$ cat config.mk
export PLATFORM = ihp-sg13g2
export DESIGN_NAME = branch_predictor_table
export DESIGN_NICKNAME = d
export VERILOG_FILES = /design/src/rtl/predictor_pkg.sv /design/src/rtl/sat_ctr2.sv /design/src/rtl/branch_predictor_table.sv
export SDC_FILE = /design/constraint.sdc
export NUM_CORES = 1
export LEC_CHECK = 0
export BUFFER_PORTS_ARGS = -buffer_cell sg13g2_buf_2
export CAP_MARGIN = 0
export CORE_MARGIN = 30
export CORE_UTILIZATION = 30
export CTS_BUF_LIST = sg13g2_buf_4 sg13g2_buf_8
export DETAILED_ROUTE_END_ITERATION = 16
export SYNTH_ARGS = -nofsm -noshare
export SYNTH_HDL_FRONTEND = slang
export SYNTH_SLANG_ARGS = --single-unit
$ cat constraint.sdc
create_clock -name clk -period 2.7 [get_ports clk]
set_input_delay 0.405 -clock clk [delete_from_list [all_inputs] [get_ports clk]]
set_output_delay 0.405 -clock clk [all_outputs]
set_load 0.02 [all_outputs]
$ cat src/rtl/predictor_pkg.sv
// Shared types and constants for the branch predictor table and its counter logic.
package predictor_pkg;

    typedef enum logic [1:0] {
        SNT = 2'b00,
        WNT = 2'b01,
        WT  = 2'b10,
        ST  = 2'b11
    } ctr_t;

    localparam int MODE_BIMODAL = 0;
    localparam int MODE_GSHARE  = 1;

endpackage

$ cat src/rtl/sat_ctr2.sv
// Next-state function of a 2-bit saturating taken/not-taken counter.
module sat_ctr2
    import predictor_pkg::*;
(
    input  logic [1:0] cur,
    input  logic       taken,
    output logic [1:0] nxt
);

    // Move one step toward the outcome, pinning at the strong ends.
    always_comb begin
        nxt = cur;
        if (taken) begin
            if (cur != ST)
                nxt = cur + 2'd1;
        end else begin
            if (cur != SNT)
                nxt = cur - 2'd1;
        end
    end

endmodule

$ cat src/rtl/branch_predictor_table.sv
// Table of 2-bit counters with optional gshare indexing, registered prediction
// output, resolution-driven training and saturating accuracy statistics.
module branch_predictor_table
    import predictor_pkg::*;
#(
    parameter int INDEX_BITS = 6,
    parameter int HIST_BITS  = 6,
    parameter int MODE       = 1,
    parameter int PC_WIDTH   = 32,
    parameter int PC_LSB     = 2,
    parameter int STAT_WIDTH = 16
) (
    input  logic                  clk,
    input  logic                  rst,
    input  logic                  req_valid,
    input  logic [PC_WIDTH-1:0]   req_pc,
    output logic                  pred_valid,
    output logic                  pred_taken,
    output logic [INDEX_BITS-1:0] pred_index,
    input  logic                  upd_valid,
    input  logic [INDEX_BITS-1:0] upd_index,
    input  logic                  upd_taken,
    input  logic                  upd_pred,
    output logic [HIST_BITS-1:0]  ghr,
    output logic [STAT_WIDTH-1:0] stat_total,
    output logic [STAT_WIDTH-1:0] stat_miss
);

    localparam int ENTRIES = 1 << INDEX_BITS;

    // Kept in flops rather than RAM so reset can clear every entry at once.
    logic [1:0] pht [ENTRIES];

    logic [INDEX_BITS-1:0] req_idx;
    logic [INDEX_BITS-1:0] ghr_ext;
    logic [HIST_BITS-1:0]  ghr_nxt;
    logic [1:0]            upd_cur;
    logic [1:0]            upd_nxt;
    logic                  unused_pc;

    assign unused_pc = ^req_pc;
    assign ghr_ext   = INDEX_BITS'(ghr);
    assign upd_cur   = pht[upd_index];

    always_comb begin
        req_idx = req_pc[PC_LSB +: INDEX_BITS];
        if (MODE == MODE_GSHARE)
            req_idx = req_idx ^ ghr_ext;
    end

    generate
        if (HIST_BITS == 1) begin : g_hist1
            assign ghr_nxt = upd_taken;
        end else begin : g_histn
            assign ghr_nxt = {ghr[HIST_BITS-2:0], upd_taken};
        end
    endgenerate

    sat_ctr2 u_upd_ctr (
        .cur   (upd_cur),
        .taken (upd_taken),
        .nxt   (upd_nxt)
    );

    always_ff @(posedge clk) begin
        if (rst) begin
            for (int i = 0; i < ENTRIES; i++)
                pht[i] <= WNT;
        end else if (upd_valid) begin
            pht[upd_index] <= upd_nxt;
        end
    end

    // Reads see pre-update table and history, so a same-cycle update is not bypassed.
    always_ff @(posedge clk) begin
        if (rst) begin
            pred_valid <= 1'b0;
            pred_taken <= 1'b0;
            pred_index <= '0;
        end else begin
            pred_valid <= req_valid;
            if (req_valid) begin
                pred_taken <= pht[req_idx][1];
                pred_index <= req_idx;
            end
        end
    end

    always_ff @(posedge clk) begin
        if (rst) begin
            ghr        <= '0;
            stat_total <= '0;
            stat_miss  <= '0;
        end else if (upd_valid) begin
            ghr <= ghr_nxt;
            if (stat_total != '1)
                stat_total <= stat_total + STAT_WIDTH'(1);
            if ((upd_taken != upd_pred) && (stat_miss != '1))
                stat_miss <= stat_miss + STAT_WIDTH'(1);
        end
    end

endmodule

==> flow_summary.toml <==
[setup_path]
slowest_stage = "buf_1"
crit_path_frequent_cell = "buf_1"
worstReg2RegEnd = "pred_taken$_SDFFE_PP0P_"
r2r_start = "ghr[1]$_SDFFE_PP0P_"
critPathMaxStageDelay_ps = 240
crit_chain = "buf_2 > buf_1 > buf_1 > mux4_1 > nand3_1 > nand4_1 > a21oi_2 > nand4_1 > a21o_2 > buf_1 > buf_1 > mux2_1"
r2r_slack_ps = 710
critPathMaxFanout = 8
crit_path_start_kind = "input port"
crit_arrival_ps = 2420
crit_type = "in -> reg"
required_ps = 2890
reg2reg_depth = 7
end_kind = "register"

[detailed_routing]
metal4_length_um = 933
route.layer.metal2.wl_um = 19500
metal3_length_um = 18400
drc = 0
routedWlPerCell_um = 28.7
top_layer_used = "Metal4"
drtAntennaViolNets = 0
firstDrtPassIters = 5
via_per_inst = 5.98
vias = 8084
drtIter0Drc = 417
wl_um = 38800

[logic_synthesis]
ys.flop_type = "dfrbpq_1"
synth.distinct_cells = 34
syn_inst = 1017
ys_ff_latch = 174
syn_avg_cell_area_sq_um = 18.2
ys_seq_area_share_pct = 46.0
ys_warn_count = 1
synth_area_sq_um = 18500

[final_layout]
n_antenna_cell = 0
final_design_area_no_fill_sq_um = 21200
nets = 1383
utilization_pct = 34.8
drive_gt1_share_pct = 10.4
areaGrowthSynthToFinish_pct = 14.4
fillCellCount = 3906

[clocking]
cts_inserted_buffers = 49
cts_setup_buffers = 0
cts_max_level = 5
cts_tree = "done"
cts-root-buf = "buf_8"
cts.path.max_buffers = 3
cts.sinks = 174
clk_latency_ps = 310
clk_pin_slew_ps = 30
cts_hold_buf = 0
post_cts_resized = 0

[timing]
period_share_pct = 82.7
rsz0062_at_grt = "no"
hold_violations = 0
fin_tns_setup_ps = 0
worst_pin_slew_ps = 511
setup_viol = 0
drv_fanout = 1
finalMaxSlewViolations = 0
relSlewSlack_pct = 79.6
finalWorstSetupSlack_ps = 467
fmax_ghz = 0.448
post-route-min-period_ps = 2230
skew_ps = 6.98

[pwr]
peakVddDrop_mv = 3.68
power_density_nw_per_um2 = 282
power.total_w = 0.00598
p_leak_nw = 2580

[min_path]
holdPathStages = 2
hold_class = "reg -> reg"
min_from = "pred_index[0]$_SDFFE_PP0P_"
min_to = "pred_index[0]$_SDFFE_PP0P_"

[global_routing]
grt_pass1_vias = 8433
grt_use_total_pct = 5.34
antenna_found_initial = 0
grt_max_degree = 17
grt_overflow = 0
grt_pass1_wl_um = 59100

[die]
dieArea_sq_um = 95100
die_h_um = 308
rows = 65
io_pins = 90
taps = 0
start_util_pct = 30.4
core-area_sq_um = 61000
die_x_um = 308

[run_status]
status = "finished, violations left"
violations = "max-fanout violations"

[place]
place_area_sq_um = 20000
io_buffer_count = 63
place_ws_ps = 205
place.gp.congestion = 0.519
hpwl_um = 29800

[job]
maxCapViolations = 0
[cell usage in the layout (no fill, tap or decap), drive strengths merged, types with 5 or more instances in the layout]
cell type and instances:
o21ai 19, and3 6, nand4 6, nand3 15
a21oi 88, a22oi 80, buf 232, tiehi 174
and4 5, nand2 98, xor2 16, and2 20
xnor2 17, nor3 15, mux4 34, mux2 90
inv 36, nor2b 79, nor2 132, dfrbpq 174
[routing by layer]
metal,up-vias,GRT usage [%]
Metal1,4211,-
Metal2,3725,12.3
Metal3,148,9.18
Metal4,0,0.131
Metal5,-,0
[worst max-delay path by stage]
| stage | slack (ps) | to | cells after the start | startpoint |
|---|---|---|---|---|
| 3_5_place_dp | 200 | pht[44][1]$_SDFFCE_PN0P_ | 12 | upd_index[1] |
| 3_3_place_gp | 220 | pht[43][1]$_SDFFCE_PN0P_ | 12 | upd_index[1] |
| 6_report | 470 | pht[41][1]$_SDFFCE_PN0P_ | 12 | upd_index[1] |
| 4_1_cts | 520 | pht[41][1]$_SDFFCE_PN0P_ | 12 | upd_index[1] |
| 5_1_grt | 360 | pht[16][0]$_SDFFCE_PN1P_ | 13 | upd_index[1] |
| 2_1_floorplan | 870 | pht[10][1]$_SDFFCE_PN0P_ | 11 | upd_index[0] |
[registers in the layout, summed over array words and instances (netlist names)]
register    count
pred_taken      1
ghr             6
stat_miss      16
stat_total     16
pred_valid      1
pht           128
pred_index      6
[cell type report]
type	count	area (sq um)	area share, %
Clock inverter	14	76.2	0.360
Clock buffer	49	1160	5.45
Tie cell	174	1260	5.96
Multi-Input combinational cell	735	8540	40.3
Sequential cell	174	8520	40.2
Inverter	22	122	0.574
Timing Repair Buffer	183	1500	7.10
[critical path, delay by kind of cell]
kind	cells	cell delay (ps)
buffers and inverters	5	920
and+or+nand+nor	3	370
AOI/OAI and AO/OA	2	350
muxes	2	360
[kinds of logic after synthesis]
kind of cell	share of synthesized area, %
and+or+nand+nor	17.2
DFF	46.0
muxes	15.8
xor gates and xnor gates	2.59
buffers and inverters	7.80
other	0.0392
AOI/OAI and AO/OA	10.6
[cells in the mapped netlist, types with 2 or more instances]
cell	count	area share (%)
dfrbpq_1	174	46
nor2_1	132	5.2
nand2_1	98	3.8
mux2_1	90	8.8
a21oi_1	87	4.3
a22oi_1	80	4.7
nor2b_1	78	3.8
mux4_1	34	7.0
buf_1	29	1.1
buf_2	25	1.2
inv_1	21	0.62
and2_1	20	0.98
o21ai_1	19	0.93
xnor2_1	17	1.3
xor2_1	16	1.3
nand3_1	15	0.73
buf_8	14	1.8
nor3_1	11	0.54
buf_16	10	2.4
buf_4	7	0.55
and3_1	6	0.41
nand4_1	6	0.35
and4_1	5	0.39
a221oi_1	4	0.31
nand2b_1	4	0.20
nor3_2	4	0.35
a21o_1	3	0.21
nor4_2	2	0.24
[power breakdown]
part	internal, W	switching (W)
sequential	0.00338	0.0000117
clock	0.00134	0.000800
combinational	0.000167	0.000269
[stage by stage]
| stage | cells | hold WS, ps |
|---|---|---|
| 2_1_floorplan | 1190 | 314 |
| 3_3_place_gp | 1288 | 301 |
| 3_5_place_dp | 1288 | 308 |
| 4_1_cts | 1351 | 304 |
| 5_1_grt | 1351 | 314 |
| 6_report | 1351 | 318 |
Note: power is estimated with default switching activity, not from simulation.
